<file path="config.mk">
export PLATFORM = asap7
export DESIGN_NAME = pipeline_hazard_ctrl
export DESIGN_NICKNAME = d
export VERILOG_FILES = /design/src/rtl/pipeline_pkg.sv /design/src/rtl/hazard_detect.sv /design/src/rtl/pipeline_hazard_ctrl.sv
export SDC_FILE = /design/constraint.sdc
export NUM_CORES = 1
export LEC_CHECK = 0
export BUFFER_PORTS_ARGS = -buffer_cell BUFx2_ASAP7_75t_R
export CAP_MARGIN = 40
export CORE_UTILIZATION = 50
export CORNER = WC
export DETAILED_ROUTE_END_ITERATION = 10
export PLACE_DENSITY = 0.88
export SETUP_SLACK_MARGIN = 40.0
export SYNTH_ARGS = -nofsm -noshare
export SYNTH_HDL_FRONTEND = slang
export SYNTH_HIERARCHICAL = 1
export SYNTH_MINIMUM_KEEP_SIZE = 0
export SYNTH_SLANG_ARGS = --single-unit
</file>
<file path="constraint.sdc">
# times in ps, capacitances in fF
create_clock -name clk -period 795 [get_ports clk]
set_clock_uncertainty 10 [all_clocks]
set_input_delay 119.25 -clock clk [delete_from_list [all_inputs] [get_ports clk]]
set_output_delay 119.25 -clock clk [all_outputs]
set_load 0.5 [all_outputs]
</file>
<file path="src/rtl/pipeline_pkg.sv">
// ============================================================================
// Module  : pipeline_pkg
// Brief   : Shared types and constants for the pipeline hazard controller.
// Revision: 1.0 - initial release
// ============================================================================
`default_nettype none

package pipeline_pkg;

    typedef enum logic [1:0] {
        ST_IDLE        = 2'd0,
        ST_FPU_WAIT    = 2'd1,
        ST_FPU_RELEASE = 2'd2
    } hz_state_t;

    localparam int         FPU_LAT_DEFAULT = 4;
    localparam int         FPU_CNT_W       = 4;
    localparam logic [4:0] REG_ZERO        = 5'd0;

    // A double-writing float op also owns dst+1, wrapping 31 -> 0.
    function automatic logic reg_match(
        input logic [4:0] src,
        input logic [4:0] dst,
        input logic       pair
    );
        return (src == dst) || (pair && (src == (dst + 5'd1)));
    endfunction

endpackage

`default_nettype wire

</file>
<file path="src/rtl/hazard_detect.sv">
// ============================================================================
// Module  : hazard_detect
// Brief   : Combinational load-use compare between the ID sources and EX dest.
// Revision: 1.0 - initial release
// ============================================================================
`default_nettype none

module hazard_detect
    import pipeline_pkg::*;
(
    input  logic [4:0] i_id_rs,
    input  logic [4:0] i_id_rt,
    input  logic       i_id_uses_rt,
    input  logic       i_id_float,
    input  logic       i_ex_load,
    input  logic       i_ex_rwrite,
    input  logic [4:0] i_ex_dst,
    input  logic       i_ex_float,
    input  logic       i_ex_dw,
    output logic       o_load_use
);

    logic w_pair;
    logic w_rs_hit;
    logic w_rt_hit;

    assign w_pair = i_ex_dw & i_ex_float;

    // Integer r0 is hardwired zero and never carries a dependency.
    assign w_rs_hit = reg_match(i_id_rs, i_ex_dst, w_pair)
                    & ~(~i_id_float & (i_id_rs == REG_ZERO));
    assign w_rt_hit = i_id_uses_rt
                    & reg_match(i_id_rt, i_ex_dst, w_pair)
                    & ~(~i_id_float & (i_id_rt == REG_ZERO));

    assign o_load_use = i_ex_load & i_ex_rwrite
                      & (i_ex_float == i_id_float)
                      & (w_rs_hit | w_rt_hit);

endmodule

`default_nettype wire

</file>
<file path="src/rtl/pipeline_hazard_ctrl.sv">
// ============================================================================
// Module  : pipeline_hazard_ctrl
// Brief   : Load-use / multi-cycle FPU stall and redirect flush controller.
// Revision: 1.0 - initial release
// ============================================================================
`default_nettype none

module pipeline_hazard_ctrl
    import pipeline_pkg::*;
#(
    parameter int FPU_LAT = FPU_LAT_DEFAULT,
    parameter int CNT_W   = 16
) (
    input  logic             clk,
    input  logic             rst_n,
    input  logic [4:0]       id_rs,
    input  logic [4:0]       id_rt,
    input  logic             id_uses_rt,
    input  logic             id_float,
    input  logic             id_fpu_multi,
    input  logic             id_redirect,
    input  logic             ex_load,
    input  logic             ex_rwrite,
    input  logic [4:0]       ex_dst,
    input  logic             ex_float,
    input  logic             ex_dw,
    output logic             stall_enable,
    output logic             flush_idex,
    output logic             flush_ifid,
    output logic             fpu_busy,
    output logic [CNT_W-1:0] stall_count
);

    localparam logic [FPU_CNT_W-1:0] C_FPU_LOAD = FPU_CNT_W'(FPU_LAT - 1);

    hz_state_t            r_state;
    hz_state_t            w_state_nxt;
    logic [FPU_CNT_W-1:0] r_fpu_cnt;
    logic [FPU_CNT_W-1:0] w_fpu_cnt_nxt;
    logic [CNT_W-1:0]     r_stall_cnt;
    logic                 w_lu;
    logic                 w_stall;

    hazard_detect u_hazard_detect (
        .i_id_rs      (id_rs),
        .i_id_rt      (id_rt),
        .i_id_uses_rt (id_uses_rt),
        .i_id_float   (id_float),
        .i_ex_load    (ex_load),
        .i_ex_rwrite  (ex_rwrite),
        .i_ex_dst     (ex_dst),
        .i_ex_float   (ex_float),
        .i_ex_dw      (ex_dw),
        .o_load_use   (w_lu)
    );

    always_ff @(posedge clk or negedge rst_n) begin
        if (!rst_n) begin
            r_state     <= ST_IDLE;
            r_fpu_cnt   <= '0;
            r_stall_cnt <= '0;
        end else begin
            r_state   <= w_state_nxt;
            r_fpu_cnt <= w_fpu_cnt_nxt;
            if (w_stall && (r_stall_cnt != '1)) begin
                r_stall_cnt <= r_stall_cnt + 1'b1;
            end
        end
    end

    always_comb begin
        w_state_nxt   = r_state;
        w_fpu_cnt_nxt = r_fpu_cnt;
        w_stall       = 1'b0;
        case (r_state)
            ST_IDLE: begin
                if (w_lu) begin
                    w_stall = 1'b1;
                end else if (id_fpu_multi) begin
                    w_stall       = 1'b1;
                    w_fpu_cnt_nxt = C_FPU_LOAD;
                    w_state_nxt   = ST_FPU_WAIT;
                end
            end
            ST_FPU_WAIT: begin
                w_stall       = 1'b1;
                w_fpu_cnt_nxt = r_fpu_cnt - 1'b1;
                if (r_fpu_cnt == FPU_CNT_W'(1)) begin
                    w_state_nxt = ST_FPU_RELEASE;
                end
            end
            ST_FPU_RELEASE: begin
                // The op leaves ID this cycle, so its multi flag is ignored.
                w_stall     = w_lu;
                w_state_nxt = ST_IDLE;
            end
            default: begin
                w_state_nxt = ST_IDLE;
            end
        endcase
    end

    // Reset overrides every combinational term.
    assign stall_enable = rst_n & w_stall;
    assign flush_idex   = rst_n & w_stall;
    assign flush_ifid   = rst_n & id_redirect & ~w_stall;
    assign fpu_busy     = rst_n & (r_state == ST_FPU_WAIT);
    assign stall_count  = r_stall_cnt;

endmodule

`default_nettype wire

</file>
# After elaboration in Yosys (flattened, before gate mapping)
# Index checks and enable logic that the tools add are counted.
[word_totals] reg_bits=22
[op_classes] addsub=3 n_eq_ne=12 mux=10 bitwise=18 reduce_logical=11
[ops] op="$eq A5 B5 Y1" count=4
[ops] op="$add A16 B1 Y16 const B" count=1
[ops] op="$ne A16 B16 Y1 const B" count=1
[ops] op="$and A1 B1 Y1" count=13
[ops] op="$logic_not A5 Y1" count=2
[ops] op="$mux W4" count=2
[ops] op="$pmux W4 S2" count=1
[ops] op="$mux W2" count=3
[ops] op="$ne A2 B2 Y1 const B" count=3
[ops] op="$reduce_and A3 Y1" count=2
[ops] op="$add A5 B1 Y5 const B" count=1
[ops] op="$eq A4 B1 Y1 const B" count=1
[ops] op="$not A1 Y1" count=4
[ops] op="$pmux W2 S2" count=1
[ops] op="$sub A4 B1 Y4 const B" count=1
[ops] op="$logic_and A1 B1 Y1" count=3
[ops] op="$pmux W1 S3" count=1
[ops] op="$eq A2 B1 Y1 const B" count=1
[ops] op="$eq A2 B2 Y1 const B" count=1
[ops] op="$logic_not A2 Y1" count=1
[ops] op="$logic_or A1 B1 Y1" count=2
[ops] op="$mux W1" count=2
[ops] op="$reduce_bool A2 Y1" count=1
[ops] op="$eq A1 B1 Y1" count=1
[ops] op="$or A1 B1 Y1" count=1

# Longest topological paths before layout
# Gate-level depths: netlist of run 1.
[depth] word_depth=12 depth_mapped=11 depth_no_buf=9

# Hierarchy
# The synthesis of run 1 kept the hierarchy.
[by_module_without_submodules] module="pipeline_hazard_ctrl" instances=1 cells_per_inst=128 area_per_inst_um2=18.050
[by_module_without_submodules] module="hazard_detect" instances=1 cells_per_inst=46 area_per_inst_um2=5.890

# Least setup slack after synthesis of run 1
# Ideal clock, no wire load.
[synth_path] path_kind="input to output" from="input port ex_dst[0]" to="output port stall_enable" arrival_ps=503.8 path_slack_ps=161.9 stages=11 path_buffers=3 cell_sequence="BUFx6f > AND4x2 > XOR2x2 > OR4x1 > OAI21x1 > AO32x1 > BUFx3 > AND2x2 > OR2x2 > AND2x2 > BUFx2"
[synth_between] elab_chain_len=11 word_cells_on_any_way=17
[synth_lines] element="start: declaration" line="pipeline_hazard_ctrl.sv:24" text="input logic [4:0] ex_dst,"
[synth_lines] element="$add A5 B1 Y5" line="pipeline_pkg.sv:26" text="return (src == dst) || (pair && (src == (dst + 5'd1)));"
[synth_lines] element="$eq A5 B5 Y1" line="pipeline_pkg.sv:26"
[synth_lines] element="$logic_and A1 B1 Y1" line="pipeline_pkg.sv:26"
[synth_lines] element="$logic_or A1 B1 Y1" line="pipeline_pkg.sv:26"
[synth_lines] element="$and A1 B1 Y1" line="hazard_detect.sv:33" text="& reg_match(i_id_rt, i_ex_dst, w_pair)"
[synth_lines] element="$and A1 B1 Y1" line="hazard_detect.sv:34" text="& ~(~i_id_float & (i_id_rt == REG_ZERO));"
[synth_lines] element="$or A1 B1 Y1 *" line="hazard_detect.sv:38" text="& (w_rs_hit | w_rt_hit);"
[synth_lines] element="$and A1 B1 Y1 *" line="hazard_detect.sv:38"
[synth_lines] element="named net w_lu" line="pipeline_hazard_ctrl.sv:41" text="logic w_lu;"
[synth_lines] element="$mux W1" line="pipeline_hazard_ctrl.sv:77" text="if (w_lu) begin"
[synth_lines] element="$pmux W1 S3 *" line="pipeline_hazard_ctrl.sv:75" text="case (r_state)"
[synth_lines] element="$and A1 B1 Y1 *"
[synth_lines] element="end: declaration" line="pipeline_hazard_ctrl.sv:27" text="output logic stall_enable,"
# Mark *: on every way through the listed nets, which the timed path passes. The rest lies on a longest branch.

# Final worst setup path of run 1
[layout_path] from="input port ex_dst[0]" to="output port flush_idex"
[layout_between] elab_chain_len=11 word_cells_on_any_way=17
[layout_lines] element="$add A5 B1 Y5" line="pipeline_pkg.sv:26"
[layout_lines] element="$eq A5 B5 Y1" line="pipeline_pkg.sv:26"
[layout_lines] element="$logic_and A1 B1 Y1" line="pipeline_pkg.sv:26"
[layout_lines] element="$logic_or A1 B1 Y1" line="pipeline_pkg.sv:26"
[layout_lines] element="$and A1 B1 Y1" line="hazard_detect.sv:33"
[layout_lines] element="$and A1 B1 Y1" line="hazard_detect.sv:34"
[layout_lines] element="$or A1 B1 Y1 *" line="hazard_detect.sv:38"
[layout_lines] element="$and A1 B1 Y1 *" line="hazard_detect.sv:38"
[layout_lines] element="named net w_lu" line="pipeline_hazard_ctrl.sv:41"
[layout_lines] element="$mux W1" line="pipeline_hazard_ctrl.sv:77"
[layout_lines] element="$pmux W1 S3 *" line="pipeline_hazard_ctrl.sv:75"
[layout_lines] element="$and A1 B1 Y1 *" line="pipeline_hazard_ctrl.sv:105" text="assign flush_idex = rst_n & w_stall;"
[layout_lines] element="end: declaration" line="pipeline_hazard_ctrl.sv:28" text="output logic flush_idex,"
# Marked as above.

==> results of run 1 <==
sequential cells by signal (all words and copies together) (netlist names):
| name | count |
|---|---|
| r_fpu_cnt | 4 |
| r_state | 2 |
| stall_count | 16 |
worst max-delay path: stages:
cell and delay, ps:
BUFx2 43, AND4x2 68, XOR2x2 45, OR4x1 53, OAI21x1 18, AO32x1 41
AND2x2 43, OR2x2 38, AND2x2 33, BUFx2 28
layer usage:
layer	global-route usage (%)	vias up	wire [um]
M7	0	-	0
M4	3.20	20	44
M5	1.54	0	12
M3	14.4	90	211
M1	-	682	-
M6	0	0	0
M2	13.7	943	149
worst max-delay path by stage:
stage                        end  cells past startpoint
floorplan           stall_enable                     11
global placement    stall_enable                     10
detailed placement    flush_idex                     10
CTS                   flush_idex                     10
global route          flush_idex                     10
finish                flush_idex                     10
logic make-up (layout without fill, tap and decap cells):
kind of cell           Yosys count  count (layout)  synth area share [%]
XOR/XNOR                        28              28                  19.3
buffers and inverters           33              73                  7.98
other                            1              22                 0.183
flip-flops                      22              22                  34.8
AND/OR/NAND/NOR                 67              67                  27.0
AO/OA/AOI/OAI                   23              23                  10.7
cell usage after synthesis, drive strengths merged (6+ instances only):
library cell and instances:
INV 26, DFFASRHQN 22, OR4 18, XNOR2 18, AND3 10, XOR2 10, AND2 7, BUF 7
NOR2 7, OA21 7, OR3 7, AND4 6, OAI21 6
power breakdown:
group | total (mW) | switching (mW) | internal, mW
Combinational | 0.0534 | 0.0235 | 0.0296
Clock | 0.0103 | 0.00724 | 0.00307
Sequential | 0.0437 | 0.0103 | 0.0334
final cells by class:
cell class / count / area [um2] / share of cell area (%)
Clock buffer: 3 / 0.219 / 0.755
Inverter: 26 / 1.14 / 3.93
Multi-Input combinational cell: 118 / 13.6 / 47.1
Sequential cell: 22 / 8.34 / 28.8
Tap cell: 50 / 1.46 / 5.03
Tie cell: 22 / 0.962 / 3.32
Timing Repair Buffer: 44 / 3.21 / 11.1
through the flow:
step	util, %	hold slack (ps)	power [mW]	cells	area [um2]
after detailed placement	62.1	80.3	0.0983	282	28.8
after global routing	62.6	58.3	0.112	285	29.0
after global placement	62.1	77.8	0.0974	282	28.8
final	62.6	55.4	0.107	285	29.0
after CTS	62.6	56.0	0.108	285	29.0
after floorplan	-	73.2	0.0865	195	24.9
==> impl_results.md, run 1 <==
- Final Hold Fails: 0
- Core area: 46.3 um2
- Total track usage: 6.79%
- Reg2Reg Capture Point: stall_count[5]
- Initial detailed-routing violation count: 19
- Die area: 79.5 um2
- Sum Neg Setup Slack: 0 ps
- Primary FF master, synth: DFFASRHQNx1
- Synthesized instance count: 174
- Worst r2r src: stall_count[8]
- Share of the cycle needed by the critical path after routing: 82.9%
- IO Pins: 45
- PnR worst setup slack: 136 ps
- Clock latency on the worst-skew pair: 69 ps
- Worst-path clk slew: 55 ps
- Max_cap viols: 0
- Port bufs: 44
- Post-CTS Setup Bufs: 0
- Critical path type: input pin to output port
- Max_slew headroom: 49.8%
- Leading cell type in the layout, fill and taps excluded: BUFx2
- CP Max Fanout: 8
- Crit path time final: 659 ps
- Peak supply drop: 0.875 mV
- FF-to-FF path depth: 5
- R2r setup slk: 322 ps
- Diode count: 0
- P per Cell Area: 3710 nW/um2
- Setup crit start kind: input pin
- Dpl hpwl: 349 um
- Post-route ant nets: 0
- Area growth syn-to-layout: 21.0%
- Final WL: 417 um
- Slew @ Worst Pin: 161 ps
- Asr flop ratio synth: 100%
- Cts repair resizes: 0
- H-tree levels: 1
- Starting Density: 51.7%
- Hold_buf cts: 0
- Die X: 8.92 um
- Min-Delay Path Class: input pin to async pin
- CTS Sinks: 22
- Via count: 1735
- DR WL/cell: 1.46 um
- Status: finished, final reports clean
- Yosys warnings: 33
- Clock tree buffer depth: 2
- Vias in the first global route: 1727
- TritonCTS clock tree: built
- Required time of the critical path: 666 ps
- Top post-synthesis cells by area: DFFASRHQNx1 35%, OR4x1 7.7%, XOR2x2 6.7%, XNOR2x1 6.6%, XNOR2x2 6.0%
- Post-synth top area share: 34.8%
- Avg Inst Size Synth: 0.138 um2
- Finish-stage setup viols: 0
- Final #Nets: 262
- DR pass1 iterations: 3
- # rows: 25
- Final routed DRC violation total: 0
- Arrival time worst endpoint: 530 ps
- Placer Congestion: 0.517
- Commonest non-fill, non-tap cells in the layout: 47 x BUFx2, 26 x INVx1, 22 x DFFASRHQNx1, 22 x TIEHIx1, 18 x OR4x1
- Leakage: 281 nW
- FF+latch count, synth: 22
- Worst setup EP type: output port
- Seq/Total Area, Yosys: 34.8%
- Critical path origin: ex_dst[0]
- Synth unique cells: 30
- Slew Limit Fails: 0
- Largest area contributor in the netlist: DFFASRHQNx1
- Share of layout cells above drive strength 1: 36.6%
- Fmax: 1.52 GHz
- RSZ-0062 raised after global routing: false
- Area of the mapped netlist: 23.9 um2
- First-pass GRT wire length: 708 um
- Vias/cell: 6.09
- Largest net degree at the start of global routing: 26
- Inserted Clock Buffers: 3
- # fillers: 245
- Setup WS pre-CTS: 135 ps
- CTS Root Cell: BUFx2
- Die Y: 8.92 um
- Gr ovfl total: 0
(Power assumes the default switching activity.)
==> run 2: changes to the inputs <==
--- a/config.mk
+++ b/config.mk
@@ -5,12 +5,13 @@
 export SDC_FILE = /design/constraint.sdc
 export NUM_CORES = 1
 export LEC_CHECK = 0
+export ABC_AREA = 1
 export BUFFER_PORTS_ARGS = -buffer_cell BUFx2_ASAP7_75t_R
 export CAP_MARGIN = 40
 export CORE_UTILIZATION = 50
 export CORNER = WC
 export DETAILED_ROUTE_END_ITERATION = 10
-export PLACE_DENSITY = 0.88
+export PLACE_DENSITY = 0.89
 export SETUP_SLACK_MARGIN = 40.0
 export SYNTH_ARGS = -nofsm -noshare
 export SYNTH_HDL_FRONTEND = slang
==> constraint.sdc (replaced) <==
# times in ps, capacitances in fF
create_clock -name clk -period 562 [get_ports clk]
set_clock_uncertainty 10 [all_clocks]
set_input_delay 84.3 -clock clk [delete_from_list [all_inputs] [get_ports clk]]
set_output_delay 84.3 -clock clk [all_outputs]
set_load 0.5 [all_outputs]
==> impl_results.md, run 2 <==
- Status: finished, final reports clean
- Die area: 92.3 um2 (+16%)
- H-tree levels: 1 (unchanged)
- Critical path origin: ex_dst[2]
- Largest net degree at the start of global routing: 18 (-31%)
- Dpl hpwl: 431 um (+24%)
- Primary FF master, synth: DFFASRHQNx1
- Synth unique cells: 29 (-3.3%)
- R2r setup slk: 109 ps (-213 ps)
- Slowest CP cell: XOR2x2
- Net Sw Power: 0.0859 mW (+110%)
- Slew @ Worst Pin: 146 ps (-15.2 ps)
- TritonCTS clock tree: built
- Routed wl M4: 51 um (+16%)
- Asr flop ratio synth: 100% (unchanged)
- FF-to-FF path depth: 7 (+2)
- Switching Fraction: 45.1% (+6.9 points)
- Setup crit start kind: input pin
- Diode count: 0 (unchanged)
- Via count: 2060 (+19%)
- Avg Inst Size Synth: 0.130 um2 (-5.2%)
- FF+latch count, synth: 22 (unchanged)
- First-pass GRT wire length: 855 um (+21%)
- Largest register FFs: 16 (unchanged)
- Placer Congestion: 0.534 (+3.4%)
- Vias in the first global route: 2013 (+17%)
- Post-route ant nets: 0 (unchanged)
- CTS Root Cell: BUFx2
- Final #Nets: 326 (+24%)
- M2 Usage GRT: 16.3% (+2.6 points)
- # rows: 27 (+8.0%)
- Slew Limit Fails: 0 (unchanged)
- Commonest cells post-synth: 33 x NAND2x1, 33 x NOR2x1, 29 x INVx1
- Largest area contributor in the netlist: DFFASRHQNx1
- Area growth syn-to-layout: 24.7%
- Finish-stage setup viols: 0 (unchanged)
- Crit path to: flush_ifid
- M3 usage in global routing: 14.5% (about the same)
- Seq/Total Area, Yosys: 28.8% (-6.0 points)
- Top post-synthesis cells by area: DFFASRHQNx1 29%, NAND2x1 10%, NOR2x1 10%, XOR2x2 8.9%, OAI21x1 6.0%
- Clock Power Share: 8.0% (-1.6 points)
- Cell-internal power: 0.104 mW (+58%)
- Worst-path clk slew: 60 ps (+5 ps)
- DR pass1 iterations: 2 (-1)
- Worst r2r src: stall_count[1]
- Hold_buf cts: 0 (unchanged)
- # fillers: 279 (+14%)
- Max_cap viols: 0 (unchanged)
- Busiest grt layer: M2
- Final instance area: 36.1 um2 (+25%)
- P per Cell Area: 5280 nW/um2 (+42%)
- Yosys warnings: 33 (unchanged)
- CP Max Fanout: 5 (-3)
- GRT M4 Usage: 1.96% (-1.2 points)
- Clock latency on the worst-skew pair: 72 ps (+2 ps)
- Initial detailed-routing violation count: 20 (+1)
- Clock tree buffer depth: 2 (unchanged)
- Power share of the combinational group: 58.8% (+9.1 points)
- Sequential share of power: 33.2% (-7.5 points)
- Total Power: 0.191 mW (+77%)
- Final routed DRC violation total: 0 (unchanged)
- Core area: 55.1 um2 (+19%)
- Required time of the critical path: 468 ps (-198 ps)
- Die Y: 9.61 um (+7.7%)
- Leading cell type in the layout, fill and taps excluded: BUFx2
- Reg2Reg Capture Point: stall_count[1]
- Max_slew headroom: 54.5% (+4.8 points)
- CP max stage delay: 48 ps (-20 ps)
- Starting Density: 52.5% (+0.80 points)
- Inserted Clock Buffers: 3 (unchanged)
- Area of the mapped netlist: 28.9 um2 (+21%)
- Post-synth top area share: 28.8% (-6.0 points)
- Placed instance area: 34.9 um2 (+21%)
- Peak supply drop: 1.67 mV (+90%)
- Arrival time worst endpoint: 450 ps (-80 ps)
- RSZ-0062 raised after global routing: true
- Worst setup EP type: output port
- Wire length on M2: 181 um (+21%)
- Port bufs: 44 (unchanged)
- CTS Sinks: 22 (unchanged)
- M3 WL: 246 um (+17%)
- Total track usage: 7.21% (+0.42 points)
- Final WL: 506 um (+21%)
- Synthesized instance count: 222 (+28%)
- Final Hold Fails: 0 (unchanged)
- Critical path type: input pin to output port
- Share of layout cells above drive strength 1: 36.5% (-0.14 points)
- Die X: 9.61 um (+7.7%)
- IO Pins: 45 (unchanged)
- Crit-path cells: BUFx12f -> BUFx6f -> XOR2x2 -> NOR2x1 -> OAI21x1 -> NOR3x1 -> OAI21x1 -> AOI21x1 -> AND2x2 -> AOI21x1 -> BUFx3 -> AND3x1 -> BUFx3
- DR WL/cell: 1.43 um (-2.0%)
- PnR worst setup slack: 17.4 ps (-118 ps)
- Gr ovfl total: 0 (unchanged)
- Fmax: 1.84 GHz
- Leakage: 369 nW (+31%)
- Crit path time final: 545 ps
- Min-Delay Path Class: input pin to async pin
- Share of the cycle needed by the critical path after routing: 96.9%
- Commonest non-fill, non-tap cells in the layout: 49 x BUFx2, 33 x NOR2x1, 31 x NAND2x1, 27 x INVx1
- Vias/cell: 5.84 (-4.1%)
- Setup WS pre-CTS: -21.7 ps (-157 ps)
-- run 2: cell types whose count changed after synthesis, sizes merged, moves of 11 or more --
cell	change
NAND2	+30
NOR2	+28
OR4	-16
XNOR2	-12
XOR2	+11
-- run 2: final cells by class --
type / instances / area (um2) / area share (%)
clock buffers: 3 / 0.219 / 0.606
inverters: 33 / 1.57 / 4.36
multi-input cells: 163 / 18.5 / 51.3
flip-flops and latches: 22 / 8.34 / 23.1
well taps: 54 / 1.57 / 4.36
tie cells: 22 / 0.962 / 2.67
repair buffers: 56 / 4.90 / 13.6
-- run 2: what timing repair did --
action / CTS / global route
endpoints found under the setup margin: 3 / 3
gates resized for setup: 21 / 0
pin swaps: 9 / 3
setup buffers: 2 / 1
-- run 2: worst min path at each step --
stage / start / to / cells past startpoint
6_report: rst_n / stall_count[0] / 1
3_5_place_dp: r_fpu_cnt[3] / r_fpu_cnt[3] / 1
4_1_cts: rst_n / stall_count[0] / 1
5_1_grt: rst_n / stall_count[0] / 1
2_1_floorplan: rst_n / r_fpu_cnt[0] / 0
3_3_place_gp: r_fpu_cnt[3] / r_fpu_cnt[3] / 1
-- run 2: logic make-up (layout without fill, tap and decap cells) --
logic type	Yosys count	count (layout)	synth area share, %
simple gates	102	102	34.8
buf+inv	36	92	7.41
compound gates	34	34	13.7
xor+xnor	27	27	15.2
flops	22	22	28.8
other cells	1	22	0.151
-- run 2: power groups by stage --
stage          logic (mW)  registers (mW)  clock network [mW]
3_5_place_dp        0.108          0.0644                   0
2_1_floorplan      0.0856          0.0622                   0
6_report            0.112          0.0632              0.0152
4_1_cts             0.112          0.0633              0.0151
5_1_grt             0.118          0.0643              0.0162
3_3_place_gp        0.107          0.0641                   0
-- run 2: layer usage --
layer | up-vias | share of wire, %
M1 | 813 | -
M7 | - | 0
M2 | 1106 | 36
M5 | 0 | 5.1
M4 | 29 | 10
M6 | 0 | 0
M3 | 112 | 49
-- run 2: critical path, delay by kind of cell --
family          cells  cell delay (ps)
compound gates      4               94
xor+xnor            1               48
buf+inv             4              111
simple gates        4              112
-- run 2: per-stage QoR --
stage / instances / util (%) / hold slack [ps] / TNS [ps]
3_3_place_gp: 347 / 63.3 / 82.3 / -95.5
6_report: 353 / 65.5 / 0.0516 / 0
4_1_cts: 352 / 65.4 / 2.99 / 0
5_1_grt: 353 / 65.5 / 0.503 / -0.696
3_5_place_dp: 347 / 63.3 / 83.0 / -222
2_1_floorplan: 243 / - / 46.1 / 0
==> run 3: changes to the inputs <==
--- a/config.mk
+++ b/config.mk
@@ -8,13 +8,12 @@
 export ABC_AREA = 1
 export BUFFER_PORTS_ARGS = -buffer_cell BUFx2_ASAP7_75t_R
 export CAP_MARGIN = 40
-export CORE_UTILIZATION = 50
+export CORE_MARGIN = 1
+export CORE_UTILIZATION = 52
 export CORNER = WC
 export DETAILED_ROUTE_END_ITERATION = 10
-export PLACE_DENSITY = 0.89
+export PLACE_DENSITY = 0.91
 export SETUP_SLACK_MARGIN = 40.0
 export SYNTH_ARGS = -nofsm -noshare
 export SYNTH_HDL_FRONTEND = slang
-export SYNTH_HIERARCHICAL = 1
-export SYNTH_MINIMUM_KEEP_SIZE = 0
 export SYNTH_SLANG_ARGS = --single-unit
==> impl_results.md, run 3 <==
- Setup WS pre-CTS: 16.6 ps (+38.3 ps)
- Post-route ant nets: 0 (unchanged)
- H-tree levels: 1 (unchanged)
- DR pass1 iterations: 2 (unchanged)
- CTS Sinks: 22 (unchanged)
- Share of layout cells above drive strength 1: 42.4% (+6.0 points)
- RSZ-0062 raised after global routing: false
- Min-Delay Path Class: input pin to async pin
- Sum Neg Setup Slack: 0 ps (unchanged)
- Largest register FFs: 16 (unchanged)
- Leading cell type in the layout, fill and taps excluded: BUFx2
- Clock latency on the worst-skew pair: 71 ps (about the same)
- P per Cell Area: 6630 nW/um2 (+26%)
- Primary FF master, synth: DFFASRHQNx1
- Count leader, synth: NOR2x1
- Synth unique cells: 28 (-3.4%)
- Share of the cycle needed by the critical path after routing: 90.3% (-6.6 points)
- Setup crit start kind: input pin
- Largest net degree at the start of global routing: 20 (+2)
- # rows: 29 (+7.4%)
- Routed wl M4: 40 um (-22%)
- Die Y: 10.0 um (+4.4%)
- Initial detailed-routing violation count: 35 (+75%)
- Status: finished, final reports clean
- Area occupied by multi-input gates: 22.1 um2 (+19%)
- Max_slew headroom: 59.9% (+5.3 points)
- Final Hold Fails: 0 (unchanged)
- CTS Root Cell: BUFx2
- Critical path type: input pin to output port
- Vias in the first global route: 2220 (+10%)
- Wire length on M2: 206 um (+14%)
- PnR worst setup slack: 54.3 ps (+36.9 ps)
- Reg area: 8.34 um2 (unchanged)
- Peak supply drop: 1.66 mV (-0.14%)
- Finish-stage setup viols: 0 (unchanged)
- Yosys warnings: 1 (-97%)
- IO Pins: 45 (unchanged)
- # fillers: 331 (+19%)
- Synthesized instance count: 257 (+16%)
- Slew @ Worst Pin: 128 ps (-17.1 ps)
- Placed instance area: 38.8 um2 (+11%)
- Core area: 62.6 um2 (+14%)
- TritonCTS clock tree: built
- Area of the mapped netlist: 33.6 um2 (+16%)
- Core Util, Final: 64.3% (-1.2 points)
- Total Power: 0.267 mW (+40%)
- Die area: 101 um2 (+9.1%)
- Crit path time final: 508 ps (-36.9 ps)
- Starting Density: 53.7% (+1.1 points)
- Commonest cells post-synth: 41 x NOR2x1, 34 x INVx1, 27 x XOR2x2
- Inserted Clock Buffers: 3 (unchanged)
- CP Max Fanout: 6 (+1)
- Final instance area: 40.2 um2 (+11%)
- Slew Limit Fails: 0 (unchanged)
- Port bufs: 44 (unchanged)
- Worst setup EP type: output port
- FF+latch count, synth: 22 (unchanged)
- Final #Nets: 364 (+12%)
- Top post-synthesis cells by area: DFFASRHQNx1 25%, XOR2x2 13%, NOR2x1 11%, AOI21x1 7.3%, NAND2x1 5.0%
- Arrival time worst endpoint: 413 ps (-37 ps)
- Clock tree buffer depth: 2 (unchanged)
- Dpl hpwl: 470 um (+9.2%)
- Commonest non-fill, non-tap cells in the layout: 59 x BUFx2, 40 x NOR2x1, 32 x INVx1, 27 x XOR2x2
- Worst-path clk slew: 54 ps (-6 ps)
- Max_cap viols: 0 (unchanged)
- Final WL: 557 um (+10%)
- Total track usage: 7.14% (-0.067 points)
- Via count: 2251 (+9.3%)
- Required time of the critical path: 468 ps (about the same)
- Area growth syn-to-layout: 19.8%
- Gr ovfl total: 0 (unchanged)
- Largest area contributor in the netlist: DFFASRHQNx1
- Asr flop ratio synth: 100% (unchanged)
- Seq/Total Area, Yosys: 24.8% (-4.0 points)
- Avg Inst Size Synth: 0.131 um2 (+0.22%)
- First-pass GRT wire length: 941 um (+10%)
- M3 WL: 287 um (+17%)
- Die X: 10.0 um (+4.4%)
- Vias/cell: 5.70 (-2.3%)
- Leakage: 396 nW (+7.2%)
- Placer Congestion: 0.542 (+1.5%)
- DR WL/cell: 1.41 um (-1.6%)
- Fmax: 1.97 GHz (+7.3%)
- Final routed DRC violation total: 0 (unchanged)
- FF-to-FF path depth: 9 (+2)
- Post-synth top area share: 24.8% (-4.0 points)
- Diode count: 0 (unchanged)
## run 3: timing repair
action	CTS	global route
gates resized for setup	4	6
hold endpoints to repair	3	0
setup buffers	8	4
hold buffers	1	0
pin swaps	4	3
cloned	0	0
endpoints found under the setup margin	17	4
## run 3: final timing paths
kind	startpoint	end	slack (ps)
hold reg to reg	stall_count[12]	stall_count[12]	100
max in group asynchronous	rst_n	stall_count[2]	417
setup reg to reg	stall_count[1]	stall_count[0]	62
min in group clk	id_fpu_multi	r_state[0]	57
hold / removal	rst_n	r_state[1]	12
setup / recovery	ex_dst[1]	flush_ifid	54
## run 3: area by class of cell
| type | count | share of cell area [%] |
|---|---|---|
| Multi-Input combinational cell | 183 | 55.0 |
| Sequential cell | 22 | 20.7 |
| Timing Repair Buffer | 63 | 11.9 |
| Inverter | 44 | 5.22 |
| Tap cell | 58 | 4.20 |
| Tie cell | 22 | 2.39 |
| Clock buffer | 3 | 0.544 |
## run 3: per-stage QoR
stage	hold WS [ps]	instances
global placement	74.6	379
finish	11.8	395
global route	7.24	395
detailed placement	75.1	379
CTS	11.5	391
floorplan	46.1	278
## run 3: metal layers
layer	part of all wire, %	global-route usage (%)	up-vias
M7	0	0	-
M6	0	0	0
M5	4.1	2.51	0
M4	7.2	1.67	24
M3	52	15.1	101
M2	37	15.3	1207
M1	-	-	919
## run 3: logic make-up (layout without fill, tap and decap cells)
group           after synthesis  after routing  share of synthesized area [%]
simple gates                102            102                           33.1
buf+inv                      51            110                           9.47
compound gates               43             43                           14.2
xor+xnor                     38             38                           18.3
flops                        22             22                           24.8
other cells                   1             22                          0.130
## run 3: power breakdown
group          leakage (nW)  switching [mW]  internal, mW
clock network          2.83          0.0106       0.00434
registers              56.5          0.0148        0.0598
logic                   336          0.0929        0.0840
## run 3: critical path, stage by stage
cell     delay [ps]
BUFx3            36
NAND3x2          45
NOR2x2           34
XOR2x2           47
NAND3x1          23
AOI21x1          19
OAI21x1          39
AND4x1           54
BUFx2            29
